### src/rtl/alu_issue_stage.sv
// ----------------------------------------------------------------------------
// alu_issue_stage
//
// Sequential wrapper around a combinational 4-bit ALU (3-bit opcode, 5-bit
// result). One request is taken over a valid/ready handshake, its operands
// and opcode are registered onto the ALU inputs, the ALU is given one full
// cycle to settle, and the captured result is then offered downstream over a
// second valid/ready handshake.
//
// Handshake rule (both sides): a transfer happens on a rising clock edge
// where valid and ready are both 1. A producer holds its payload stable
// while valid=1 and ready=0. Here in_ready and out_valid come from state
// registers only; neither depends combinationally on in_valid or out_ready.
//
// Ports
//   clk, rst        : clock, synchronous active-high reset
//   in_valid/ready  : request handshake
//   in_a, in_b      : 4-bit operands
//   in_sel          : 3-bit ALU opcode (passed through, never decoded here)
//   in_acc          : 1 = take operand A from the accumulator
//   alu_a/b/sel     : registered ALU inputs
//   alu_r           : 5-bit ALU result (combinational, from the ALU)
//   out_valid/ready : result handshake
//   out_result      : captured ALU result
//   out_zero        : out_result == 0
//   out_carry       : out_result[4] (carry / borrow / shift-out)
//   op_count        : number of results handed off, wraps
//   dbg_state       : current FSM state (IDLE=0, EXEC=1, DONE=2)
// ----------------------------------------------------------------------------
module alu_issue_stage #(
    parameter int CNT_W = 8
) (
    input  logic             clk,
    input  logic             rst,
    input  logic             in_valid,
    output logic             in_ready,
    input  logic [3:0]       in_a,
    input  logic [3:0]       in_b,
    input  logic [2:0]       in_sel,
    input  logic             in_acc,
    output logic [3:0]       alu_a,
    output logic [3:0]       alu_b,
    output logic [2:0]       alu_sel,
    input  logic [4:0]       alu_r,
    output logic             out_valid,
    input  logic             out_ready,
    output logic [4:0]       out_result,
    output logic             out_zero,
    output logic             out_carry,
    output logic [CNT_W-1:0] op_count,
    output logic [1:0]       dbg_state
);

    typedef enum logic [1:0] {
        IDLE = 2'd0,
        EXEC = 2'd1,
        DONE = 2'd2
    } state_t;

    state_t           state_q;
    logic             in_ready_q;
    logic             out_valid_q;
    logic [3:0]       alu_a_q;
    logic [3:0]       alu_b_q;
    logic [2:0]       alu_sel_q;
    logic [4:0]       result_q;
    logic             zero_q;
    logic             carry_q;
    logic [3:0]       acc_q;
    logic [CNT_W-1:0] cnt_q;

    // Operand A selection at acceptance; in_acc matters only here.
    logic [3:0] opa_d;
    assign opa_d = in_acc ? acc_q : in_a;

    always_ff @(posedge clk) begin
        if (rst) begin
            state_q     <= IDLE;
            in_ready_q  <= 1'b1;
            out_valid_q <= 1'b0;
            alu_a_q     <= 4'd0;
            alu_b_q     <= 4'd0;
            alu_sel_q   <= 3'd0;
            result_q    <= 5'd0;
            zero_q      <= 1'b1;
            carry_q     <= 1'b0;
            acc_q       <= 4'd0;
            cnt_q       <= '0;
        end else begin
            case (state_q)
                IDLE: begin
                    if (in_valid) begin
                        alu_a_q    <= opa_d;
                        alu_b_q    <= in_b;
                        alu_sel_q  <= in_sel;
                        in_ready_q <= 1'b0;
                        state_q    <= EXEC;
                    end
                end
                EXEC: begin
                    // ALU inputs have been stable for a full cycle: capture.
                    // The accumulator follows every EXEC, handed off or not.
                    result_q    <= alu_r;
                    zero_q      <= (alu_r == 5'd0);
                    carry_q     <= alu_r[4];
                    acc_q       <= alu_r[3:0];
                    out_valid_q <= 1'b1;
                    state_q     <= DONE;
                end
                DONE: begin
                    if (out_ready) begin
                        cnt_q       <= cnt_q + CNT_W'(1);
                        out_valid_q <= 1'b0;
                        in_ready_q  <= 1'b1;
                        state_q     <= IDLE;
                    end
                end
                default: begin
                    out_valid_q <= 1'b0;
                    in_ready_q  <= 1'b1;
                    state_q     <= IDLE;
                end
            endcase
        end
    end

    assign in_ready   = in_ready_q;
    assign out_valid  = out_valid_q;
    assign alu_a      = alu_a_q;
    assign alu_b      = alu_b_q;
    assign alu_sel    = alu_sel_q;
    assign out_result = result_q;
    assign out_zero   = zero_q;
    assign out_carry  = carry_q;
    assign op_count   = cnt_q;
    assign dbg_state  = state_q;

endmodule

### config.mk
export PLATFORM = asap7
export DESIGN_NAME = alu_issue_stage
export DESIGN_NICKNAME = d
export VERILOG_FILES = /design/src/rtl/alu_issue_stage.sv
export SDC_FILE = /design/constraint.sdc
export NUM_CORES = 1
export LEC_CHECK = 0
export BUFFER_PORTS_ARGS = -buffer_cell BUFx2_ASAP7_75t_R
export CELL_PAD_IN_SITES_DETAIL_PLACEMENT = 0
export CELL_PAD_IN_SITES_GLOBAL_PLACEMENT = 2
export CORE_ASPECT_RATIO = 0.5
export CORE_MARGIN = 1.5
export CORE_UTILIZATION = 33
export CORNER = BC
export DETAILED_ROUTE_END_ITERATION = 12
export PLACE_DENSITY_LB_ADDON = 0.1
export SLEW_MARGIN = 10
export SYNTH_ARGS = -nofsm -noshare
export SYNTH_HDL_FRONTEND = slang
export SYNTH_SLANG_ARGS = --single-unit
### constraint.sdc
# times in ps, capacitances in fF
create_clock -name clk -period 310 [get_ports clk]
set_input_delay 46.5 -clock clk [delete_from_list [all_inputs] [get_ports clk]]
set_output_delay 46.5 -clock clk [all_outputs]
set_load 2 [all_outputs]
# == Word-level counts from Yosys, hierarchy flattened ==
# Cells that the tools add are included.
# word_totals
register_bits,34
in_bits,21
elab_cells,34
# op_classes
add_sub_neg,1
n_eq_ne,4
n_mux,9
bitwise_logic,2
reduce_logical,7
# op_table
operator,n
$add A8 B1 Y8 const B,1
$reduce_and A2 Y1,4
$pmux W1 S3,2
$pmux W2 S3,1
$logic_not A5 Y1,1
$mux W2,2
$mux W4,1
$ne A2 B2 Y1 const B,2
$mux W1,3
$reduce_and A3 Y1,1
$eq A2 B1 Y1 const B,1
$eq A2 B2 Y1 const B,1
$logic_not A2 Y1,1
$not A1 Y1,2

# == Longest topological paths before layout ==
# Gate-level depths: netlist (run 1).
# depth
word_depth,3
ltp_mapped,6
ltp_nobuf,4

# == Worst setup path before layout (run 1) ==
# OpenSTA, ideal clock, no wires.
# synth_timing
path_type,register -> register
from,"reg state_q[0], in the netlist dbg_state[0]"
to,"reg cnt_q[4], in the netlist op_count[4]"
setup_ps,15.0
arrival_ps,136.5
path_slack_ps,158.4
stages_incl_launch_ff,5
synth_period_minus_slack_ps,151.6
path_cell_list,DFFHQNx1 -> NAND2x1 -> OR5x1 -> XNOR2x2 -> AND2x2
# synth_between
elab_chain_len,2
# synth_lines
element,line_no,text
from (decl),60,state_t state_q;
from (signal assigned),78,state_q <= IDLE;
from (signal assigned),97,state_q <= EXEC;
from (signal assigned),108,state_q <= DONE;
$eq A2 B2 Y1,90,case (state_q)
$reduce_and A2 Y1 (no line),-,
to (signal assigned),112,cnt_q <= cnt_q + CNT_W'(1);
to (decl),70,logic [CNT_W-1:0] cnt_q;
# No other way between the ends.
# A chain may end at the register's enable or synchronous reset.

# == Worst setup path in the final report (run 1) ==
# layout_timing
from,"reg state_q[1], in the netlist dbg_state[1]"
to,out dbg_state[1]
# layout_lines
element,line_no,text
to (decl),51,output logic [1:0] dbg_state
# No word-level cell between the ends.

==> summary.txt, run 1 <==
Outcome
  • Result of the run: complete, no violations

STA
  • Clock Skews: 1.69 ps
  • Max transition margin: 0.642
  • Pins over their slew limit: 0
  • Slack of the critical path: 113 ps
  • Fin crit period: 197 ps
  • Max Clk Rate: just over 5000 MHz
  • Hold Fails Final Rpt: 0
  • Share of the clock period used by the worst path after layout: 0.637
  • Setup Total Neg Slack: 0 ps
  • Endpoints failing setup: 0
  • Slew at the pin with the worst max-slew slack: approximately 110 ps
  • Setup repair after global routing missed its margin: false

Place
  • Last weighted congestion value of the routability-driven placer: a little over 0.5
  • Minimum setup slack after placement: 113 ps
  • Number of input and output port buffers inserted: 50
  • Cell area reported after detailed placement: 22.9 sq um
  • Hpwl dp: 304 um

Synth
  • Area leader, netlist: DFFHQNx1_ASAP7_75t_R
  • Share of synthesized area occupied by flip-flops and latches: 0.443
  • FFs w/ async S/R, synth: 0
  • Average cell area after synthesis: roughly 0.13 sq um
  • Synth unique cells: 20
  • Net count of the mapped netlist: 170
  • Cells taking the most area after synthesis: DFFHQNx1_ASAP7_75t_R 44%, OA211x2_ASAP7_75t_R 10%, INVx1_ASAP7_75t_R 7.3%
  • Fraction of synthesized cell area taken by the top area cell type: 0.443
  • Number of flip-flops and latches in the synthesized netlist: 29
  • Main synth FF type: DFFHQNx1_ASAP7_75t_R
  • Synth top cells by count: 32 x INVx1_ASAP7_75t_R, 29 x DFFHQNx1_ASAP7_75t_R, 17 x OA211x2_ASAP7_75t_R
  • Number of cells produced by synthesis: 149
  • Most common cell in the synthesized netlist: INVx1_ASAP7_75t_R
  • Ys Warns: 1
  • Synthesized area: roughly 19 sq um

Routing
  • Detailed Route Iter0 Violations: 15
  • Post-detailed-route via-to-cell ratio: 5.95
  • Via count: 1,393
  • Remaining DRCs: 0
  • Final antenna-violating net count: 0
  • Detailed Route WL: 396 um
  • Routed WL per cell: 1.69 um
  • First-pass DRT Iterations: 2

Power and ir drop
  • Comb power frac: 0.178
  • Switching power as a share of total power: 0.256
  • Switching component of the power: 0.0000799 W
  • Leakage: roughly 14 nW
  • Power share of the clock group: 0.312
  • VDD IR-drop max: 0.00465 V
  • Cell-internal power: around 0.00023 W
  • Sequential Power Share: 0.510
  • Power per standard cell area: roughly 13,000 nW/um^2

Clocking
  • CTS buffer count: 5
  • CTS H-tree depth: 2
  • Buffer count from post-CTS setup fixing: 0
  • Insertion delay to the later sink of the worst-skew pair: 39 ps
  • # resized after CTS: 0
  • Clk buf depth: 2
  • Clock transition at the register clock pins on the worst setup and hold paths after CTS: ~14 ps
  • Sink Count: 29
  • CTS Hold Buffers Added: 0
  • Library cell used as clock root buffer: BUFx4_ASAP7_75t_R
  • CTS tree: built

Setup path
  • Maximum fanout count along the critical path: 19
  • Endpoint kind of the worst setup timing path: output port
  • Arrival time worst endpoint: between 150 and 200 ps
  • Startpoint class of the critical path: flip-flop
  • Classification of the worst setup path: reg2out
  • Data required time of the critical path: approximately 260 ps

Hold path
  • Hold Crit Class: in2reg

Global route
  • Sum of overflow across all layers after global routing: 0
  • Vias in the first global route: 1,399
  • First-pass GRT wire length: roughly 650 um
  • Maximum number of pins on one net before global-route repair: 25
  • Total Routing Usage GR: 0.0448

Die
  • Height of the die: ~8.4 um
  • Core outline area: 54.9 sq um
  • Starting density of the core: 0.348
  • Die Width: 13.8 um
  • I/O pin total: a little over 50
  • Die footprint: approximately 120 sq um
  • Row count: 19

Finish
  • Synth-to-Final Area Change: 24.0%
  • Antenna fix cells: 0
  • Number of nets in the final layout: 217
  • Share of final-layout standard cells stronger than drive strength 1: 0.474
  • Final instance area: 23.6 sq um

Job
  • Max-cap violations: 0
metrics by stage:
stage                      util  total power, W  hold slack, ps  std cells
after detailed placement  0.418        0.000220            40.1        227
after global placement    0.418        0.000220            40.3        227
after global routing      0.431        0.000323            18.7        234
after CTS                 0.431        0.000315            19.1        234
final                     0.431        0.000312            19.8        234
after floorplan               -        0.000203            39.0        149
power by group through the flow:
stage / logic [W] / clock network (W) / registers [W]
2_1_floorplan: 0.0000419 / 0 / 0.000161
3_3_place_gp: 0.0000562 / 0 / 0.000163
3_5_place_dp: 0.0000564 / 0 / 0.000163
4_1_cts: 0.0000567 / 0.0000995 / 0.000159
5_1_grt: 0.0000590 / 0.000104 / 0.000159
6_report: 0.0000556 / 0.0000971 / 0.000159
layer usage:
layer  global-route usage  routed length (um)  vias up
M5                 0.0231                  31        0
M1                      -                   -      575
M4                 0.0236                  26       37
M6                      0                   0        0
M7                      0                   0        -
M2                 0.0980                 178      700
M3                 0.0768                 159       81
cells in the final DEF (no fill, tap or decap), drive strengths merged:
cell,Yosys,final
DFFHQN,29,29
AO21,8,8
AOI21,1,1
INV,33,33
AND3,5,5
OR3,3,3
AND2,6,6
NAND2,9,9
AO32,1,1
BUF,10,57
OR5,4,4
OR2,9,9
XNOR2,5,5
OAI21,2,2
OA211,17,17
OR4,3,3
AOI211,4,4
sequential cells by signal, summed over array words and instances, names as in the netlist:
| register | flops |
|---|---|
| out_result | 5 |
| dbg_state | 2 |
| alu_sel | 3 |
| out_zero | 1 |
| out_valid | 1 |
| op_count | 8 |
| alu_a | 4 |
| in_ready | 1 |
| alu_b | 4 |
area by class of cell:
type	count	area (sq um)
multi-input combinational	77	8.25
inverter	33	1.49
timing repair buffer	50	3.65
fill	311	31.2
sequential	29	8.46
clock buffer	7	0.700
tap	38	1.11
worst paths after layout:
check / start / end / slack (ps) / cells past startpoint
setup / recovery: dbg_state[1] / dbg_state[1] / 113 / 2
hold / removal: rst / dbg_state[1] / 20 / 2
setup reg to reg: dbg_state[1] / alu_sel[2] / 119 / 4
hold reg to reg: alu_a[3] / alu_a[3] / 41 / 1
critical path, stage by stage (launching register included):
cell and delay, ps:
DFFHQNx1_ASAP7_75t_R 84, INVx4_ASAP7_75t_R 9, BUFx2_ASAP7_75t_R 18
cells by family (layout without fill, tap and decap cells):
family | count (synthesis) | count (layout) | synth area share
buf+inv | 43 | 90 | 0.124
compound gates | 33 | 33 | 0.202
flops | 29 | 29 | 0.443
xor+xnor | 5 | 5 | 0.0436
simple gates | 39 | 39 | 0.187
Power figures use the tool's default switching activity.
==> run 2, diff against run 1 <==
--- a/config.mk
+++ b/config.mk
@@ -10,7 +10,7 @@
 export CELL_PAD_IN_SITES_GLOBAL_PLACEMENT = 2
 export CORE_ASPECT_RATIO = 0.5
 export CORE_MARGIN = 1.5
-export CORE_UTILIZATION = 33
+export CORE_UTILIZATION = 28
 export CORNER = BC
 export DETAILED_ROUTE_END_ITERATION = 12
 export PLACE_DENSITY_LB_ADDON = 0.1
==> constraint.sdc (replaced) <==
# times in ps, capacitances in fF
create_clock -name clk -period 180 [get_ports clk]
set_input_delay 27 -clock clk [delete_from_list [all_inputs] [get_ports clk]]
set_output_delay 27 -clock clk [all_outputs]
set_load 2 [all_outputs]
==> summary.txt, run 2 (synthesis gave the netlist of run 1 again) <==
Outcome
  • Result of the run: complete, no violations

Finish
  • Share of final-layout standard cells stronger than drive strength 1: 0.490 (+0.0156)
  • Number of nets in the final layout: 222 (+2.3%)
  • Commonest cells after routing, fill and taps aside: 54 x BUFx2_ASAP7_75t_R, 32 x INVx1_ASAP7_75t_R, 29 x DFFHQNx1_ASAP7_75t_R
  • Number of flip-flops under the largest register name: 8 (unchanged)
  • Synth-to-Final Area Change: 27.3%
  • Leading cell type in the layout, fill and taps excluded: BUFx2_ASAP7_75t_R
  • Antenna fix cells: 0 (unchanged)

Clocking
  • CTS tree: built
  • Sink Count: 29 (unchanged)
  • Buffer count from post-CTS setup fixing: 0 (unchanged)
  • CTS buffer count: 5 (unchanged)
  • CTS Hold Buffers Added: 1 (+1)
  • CTS H-tree depth: 2 (unchanged)
  • # resized after CTS: 0 (unchanged)
  • Library cell used as clock root buffer: BUFx4_ASAP7_75t_R
  • Insertion delay to the later sink of the worst-skew pair: 40 ps (about the same)
  • Clock transition at the register clock pins on the worst setup and hold paths after CTS: 14 ps (about the same)
  • Clk buf depth: 2 (unchanged)

Setup path
  • Data required time of the critical path: 153 ps (-111 ps)
  • Maximum fanout count along the critical path: 10 (-9)
  • Worst path cell trace: INVx1 > BUFx3 > BUFx2
  • Arrival time worst endpoint: 144 ps (-7 ps)
  • Classification of the worst setup path: reg2out
  • Number of cells on the worst reg-to-reg path: 4 (unchanged)
  • Count of buffering cells on the critical path with inverters included: 3 (+1)
  • Category of cells accounting for the largest share of critical-path delay: buffers and inverters
  • Number of stages on the worst setup path: 3 (+1)
  • Endpoint kind of the worst setup timing path: output port
  • Cell at the slowest stage of the critical path: DFFHQNx1_ASAP7_75t_R
  • Max stage delay on crit path: 50 ps (-33 ps)
  • Startpoint class of the critical path: flip-flop

STA
  • Fin crit period: 171 ps
  • Pins over their slew limit: 0 (unchanged)
  • Max Clk Rate: 5840 MHz
  • Slew at the pin with the worst max-slew slack: 55.6 ps (-58.9 ps)
  • Clock Skews: 1.74 ps (+0.0420 ps)
  • Max transition margin: 0.826 (+0.184)
  • Hold Fails Final Rpt: 0 (unchanged)
  • Setup Total Neg Slack: 0 ps (unchanged)
  • Setup repair after global routing missed its margin: false
  • Share of the clock period used by the worst path after layout: 0.951
  • Endpoints failing setup: 0 (unchanged)

Die
  • I/O pin total: 51 (unchanged)
  • Die Width: 14.7 um (+6.7%)
  • Starting density of the core: 0.290 (-0.0580)
  • Core outline area: 65.8 sq um (+20%)
  • Row count: 21 (+2)
  • Height of the die: 8.84 um (+5.5%)
  • Die footprint: 130 sq um (+13%)

Place
  • Hpwl dp: 319 um (+5.2%)
  • Number of input and output port buffers inserted: 50 (unchanged)
  • Last weighted congestion value of the routability-driven placer: 0.521 (+0.33%)

Job
  • Max-cap violations: 0 (unchanged)

Routing
  • Routed WL per cell: 1.70 um (+0.50%)
  • Post-detailed-route via-to-cell ratio: 5.77 (-3.0%)
  • Detailed Route Iter0 Violations: 37 (+22)
  • Remaining DRCs: 0 (unchanged)
  • First-pass DRT Iterations: 2 (unchanged)
  • Final antenna-violating net count: 0 (unchanged)
  • Detailed Route WL: 415 um (+4.8%)
  • Via count: 1,409 (+1.1%)

Power and ir drop
  • Cell-internal power: 0.000403 W (+74%)
  • Power share of the clock group: 0.311 (about the same)
  • VDD IR-drop max: 0.00491 V (+5.5%)
  • Switching power as a share of total power: 0.256 (about the same)
  • Post-route total power: 0.000542 W (+74%)
  • Leakage: 14.7 nW (+3.6%)
  • Power per standard cell area: 22,300 nW/um^2 (+69%)
  • Sequential Power Share: 0.502 (-0.008)
  • Comb power frac: 0.187 (+0.009)
  • Switching component of the power: 0.000139 W (+74%)

Global route
  • M2 track demand over resource in global routing: 0.0867 (-0.0113)
  • GR Util M3: 0.0714 (-0.00544)
  • M4 Usage GRT: 0.0249 (+0.00133)
  • Vias in the first global route: 1,408 (+0.64%)
  • Sum of overflow across all layers after global routing: 0 (unchanged)
  • Maximum number of pins on one net before global-route repair: 25 (unchanged)
  • First-pass GRT wire length: 664 um (+2.5%)
  • Global-route layer with the greatest usage: M2
  • Total Routing Usage GR: 0.0410 (-0.00379)

Hold path
  • Hold Crit Class: in2reg
  • Number of cells traversed by the worst hold path: 2 (unchanged)
## run 2: power by group through the flow
| stage | clock network (W) | logic (W) | registers, W |
|---|---|---|---|
| after floorplan | 0 | 0.0000721 | 0.000277 |
| after global placement | 0 | 0.000103 | 0.000280 |
| after detailed placement | 0 | 0.000103 | 0.000280 |
| after CTS | 0.000174 | 0.000103 | 0.000272 |
| after global routing | 0.000179 | 0.000108 | 0.000273 |
| final | 0.000168 | 0.000102 | 0.000272 |
## run 2: per-layer routing
layer	routed length, um	part of all wire	up-vias
M7	0	0	-
M2	180	0.43	707
M4	33	0.080	37
M1	-	-	585
M5	29	0.070	0
M3	171	0.41	80
M6	0	0	0
## run 2: final timing paths
check / from / end / slack [ps]
worst max-delay path: dbg_state[0] / dbg_state[0] / 9
worst max register to register: dbg_state[1] / op_count[4] / 23
worst min register to register: alu_a[0] / alu_a[0] / 41
worst min-delay path: alu_r[1] / out_result[1] / 8
## run 2: area by class of cell
class                           instances  area, sq um
Clock buffer                            8        0.729
Sequential cell                        29         8.46
Timing Repair Buffer                   55         4.13
Inverter                               33         1.49
Fill cell                             367         41.6
Multi-Input combinational cell         77         8.25
Tap cell                               42         1.22
## run 2: worst reg2reg max path: stages (launching register included)
cell and delay, ps:
DFFHQNx1_ASAP7_75t_R 53, BUFx6f_ASAP7_75t_R 25, OR5x1_ASAP7_75t_R 35, XNOR2x2_ASAP7_75t_R 23
AND2x2_ASAP7_75t_R 14
## run 2: per-stage QoR
stage | area (sq um) | hold WS, ps | utilization | std cells | setup WS (ps)
2_1_floorplan | 19.1 | 34.8 | - | 149 | 28.4
3_3_place_gp | 23.5 | 40.4 | 0.357 | 235 | 21.2
3_5_place_dp | 23.5 | 40.4 | 0.357 | 235 | 19.4
4_1_cts | 24.3 | 6.96 | 0.369 | 244 | 7.83
5_1_grt | 24.3 | 6.47 | 0.369 | 244 | 1.89
6_report | 24.3 | 7.70 | 0.369 | 244 | 8.74
==> run 3, diff against run 2 <==
--- a/config.mk
+++ b/config.mk
@@ -10,7 +10,7 @@
 export CELL_PAD_IN_SITES_GLOBAL_PLACEMENT = 2
 export CORE_ASPECT_RATIO = 0.5
 export CORE_MARGIN = 1.5
-export CORE_UTILIZATION = 28
+export CORE_UTILIZATION = 31
 export CORNER = BC
 export DETAILED_ROUTE_END_ITERATION = 12
 export PLACE_DENSITY_LB_ADDON = 0.1
==> constraint.sdc (replaced) <==
# times in ps, capacitances in fF
create_clock -name clk -period 165 [get_ports clk]
set_input_delay 24.75 -clock clk [delete_from_list [all_inputs] [get_ports clk]]
set_output_delay 24.75 -clock clk [all_outputs]
set_load 2 [all_outputs]
==> summary.txt, run 3 (synthesis gave the netlist of run 1 again) <==
Finish
  • Commonest cells after routing, fill and taps aside: 52 x BUFx2_ASAP7_75t_R, 32 x INVx1_ASAP7_75t_R, 28 x DFFHQNx1_ASAP7_75t_R
  • Share of final-layout standard cells stronger than drive strength 1: 0.510 (+0.0195)
  • Number of inserted filler cells in the final layout: 317 (-14%)
  • Antenna fix cells: 0 (unchanged)
  • Final instance area: 24.8 sq um (+2.0%)
  • Number of nets in the final layout: 229 (+3.2%)
  • Leading cell type in the layout, fill and taps excluded: BUFx2_ASAP7_75t_R
  • Synth-to-Final Area Change: 29.8%
  • Number of flip-flops under the largest register name: 8 (unchanged)

Die
  • Height of the die: 8.55 um (-3.3%)
  • Row count: 20 (-4.8%)
  • Core outline area: 59.8 sq um (-9.2%)
  • I/O pin total: 51 (unchanged)
  • Die Width: 14.1 um (-3.9%)
  • Starting density of the core: 0.319 (+0.0293)
  • Die footprint: 120 sq um (-7.1%)

Clocking
  • Clk buf depth: 2 (unchanged)
  • Library cell used as clock root buffer: BUFx4_ASAP7_75t_R
  • CTS tree: built
  • Sink Count: 29 (unchanged)
  • Insertion delay to the later sink of the worst-skew pair: 40 ps (about the same)
  • CTS buffer count: 5 (unchanged)
  • Clock transition at the register clock pins on the worst setup and hold paths after CTS: 14 ps (about the same)
  • CTS H-tree depth: 2 (unchanged)

Global route
  • Vias in the first global route: 1,415 (+0.50%)
  • GR Util M3: 0.0745 (+0.00314)
  • First-pass GRT wire length: 659 um (-0.75%)
  • Global-route layer with the greatest usage: M2
  • M4 Usage GRT: 0.0270 (+0.00211)
  • M2 track demand over resource in global routing: 0.0990 (+0.0123)
  • Total Routing Usage GR: 0.0444 (+0.00339)
  • Maximum number of pins on one net before global-route repair: 20 (-20%)
  • Sum of overflow across all layers after global routing: 0 (unchanged)

Power and ir drop
  • Cell-internal power: 0.000441 W (+9.4%)
  • VDD IR-drop max: 0.0103 V (+110%)
  • Switching power as a share of total power: 0.257 (+0.000464)
  • Power share of the clock group: 0.309 (-0.002)
  • Power per standard cell area: 24,000 nW/um^2 (+7.4%)
  • Leakage: 15.6 nW (+5.9%)
  • Switching component of the power: 0.000152 W (+9.7%)
  • Comb power frac: 0.192 (+0.005)
  • Sequential Power Share: 0.499 (-0.003)

Setup path
  • Startpoint class of the critical path: flip-flop
  • Endpoint kind of the worst setup timing path: output port
  • Maximum fanout count along the critical path: 10 (unchanged)
  • Arrival time worst endpoint: 134 ps (-11 ps)
  • Classification of the worst setup path: reg2out
  • Data required time of the critical path: 140 ps (-13 ps)

Place
  • Hpwl dp: 327 um (+2.3%)
  • Cell area reported after detailed placement: 23.9 sq um (+1.7%)
  • Number of input and output port buffers inserted: 50 (unchanged)
  • Last weighted congestion value of the routability-driven placer: 0.519 (-0.33%)

Routing
  • Post-detailed-route via-to-cell ratio: 5.85 (+1.3%)
  • Via count: 1,450 (+2.9%)
  • Detailed Route Iter0 Violations: 34 (-8.1%)
  • Final antenna-violating net count: 0 (unchanged)
  • Detailed Route WL: 418 um (+0.72%)
  • Routed WL per cell: 1.69 um (-0.90%)
  • First-pass DRT Iterations: 4 (+2)
  • Remaining DRCs: 0 (unchanged)

STA
  • Fin crit period: 158 ps
  • Share of the clock period used by the worst path after layout: 0.960
  • Clock Skews: 1.58 ps (-0.152 ps)
  • WHS: 5.49 ps (-2.21 ps)
  • Pins over their slew limit: 0 (unchanged)
  • Hold Fails Final Rpt: 0 (unchanged)
  • Slew at the pin with the worst max-slew slack: 57.9 ps (+2.39 ps)
  • Max transition margin: 0.819 (-0.00747)
  • Endpoints failing setup: 0 (unchanged)
  • Setup repair after global routing missed its margin: false
  • Max Clk Rate: ~6300 MHz
  • Setup Total Neg Slack: 0 ps (unchanged)

Job
  • Max-cap violations: 0 (unchanged)

Outcome
  • Result of the run: complete, no violations

Hold path
  • Hold Crit Class: in2reg
-- run 3: final timing paths --
| path | endpoint | cells after the start | from | slack [ps] |
|---|---|---|---|---|
| setup / recovery | dbg_state[0] | 3 | dbg_state[0] | 7 |
| hold / removal | dbg_state[1] | 3 | out_ready | 5 |
| setup reg to reg | op_count[4] | 5 | dbg_state[0] | 8 |
| hold reg to reg | alu_a[2] | 1 | alu_a[2] | 41 |
-- run 3: final cells by class --
| class | instances | area (sq um) | area share |
|---|---|---|---|
| timing repair buffer | 62 | 4.68 | 0.189 |
| clock buffer | 7 | 0.700 | 0.0283 |
| multi-input combinational | 77 | 8.25 | 0.333 |
| tap | 40 | 1.17 | 0.0471 |
| inverter | 33 | 1.49 | 0.0601 |
| sequential | 29 | 8.47 | 0.342 |
-- run 3: through the flow --
| step | std cells | worst slack (ps) | utilization | total power (W) |
|---|---|---|---|---|
| global route | 248 | 1.70 | 0.414 | 0.000613 |
| global placement | 239 | 7.38 | 0.400 | 0.000418 |
| floorplan | 149 | 13.4 | - | 0.000381 |
| finish | 248 | 6.67 | 0.414 | 0.000593 |
| CTS | 248 | 6.44 | 0.414 | 0.000600 |
| detailed placement | 239 | 6.46 | 0.400 | 0.000418 |
-- run 3: worst max-delay path, stage by stage, from the launching register on --
cell	delay, ps
DFFHQNx2_ASAP7_75t_R	43
INVx1_ASAP7_75t_R	10
BUFx3_ASAP7_75t_R	20
BUFx2_ASAP7_75t_R	19
-- run 3: power by group through the flow --
stage / clock network, W / registers [W] / logic [W]
finish: 0.000183 / 0.000296 / 0.000114
global route: 0.000196 / 0.000297 / 0.000121
CTS: 0.000188 / 0.000296 / 0.000115
detailed placement: 0 / 0.000305 / 0.000113
global placement: 0 / 0.000305 / 0.000113
floorplan: 0 / 0.000303 / 0.0000787
-- run 3: repair_timing --
| item | CTS | global route |
|---|---|---|
| endpoints found under the setup margin | 1 | 0 |
| hold endpoints to repair | 5 | 0 |
| gates resized for setup | 1 | 0 |
| hold buffers | 1 | 0 |
| setup buffers | 1 | 0 |
-- run 3: metal layers --
| layer | vias to the layer above | wire length (um) |
|---|---|---|
| M1 | 600 | - |
| M2 | 716 | 180 |
| M3 | 100 | 164 |
| M4 | 34 | 45 |
| M5 | 0 | 28 |
| M6 | 0 | 0 |
| M7 | - | 0 |
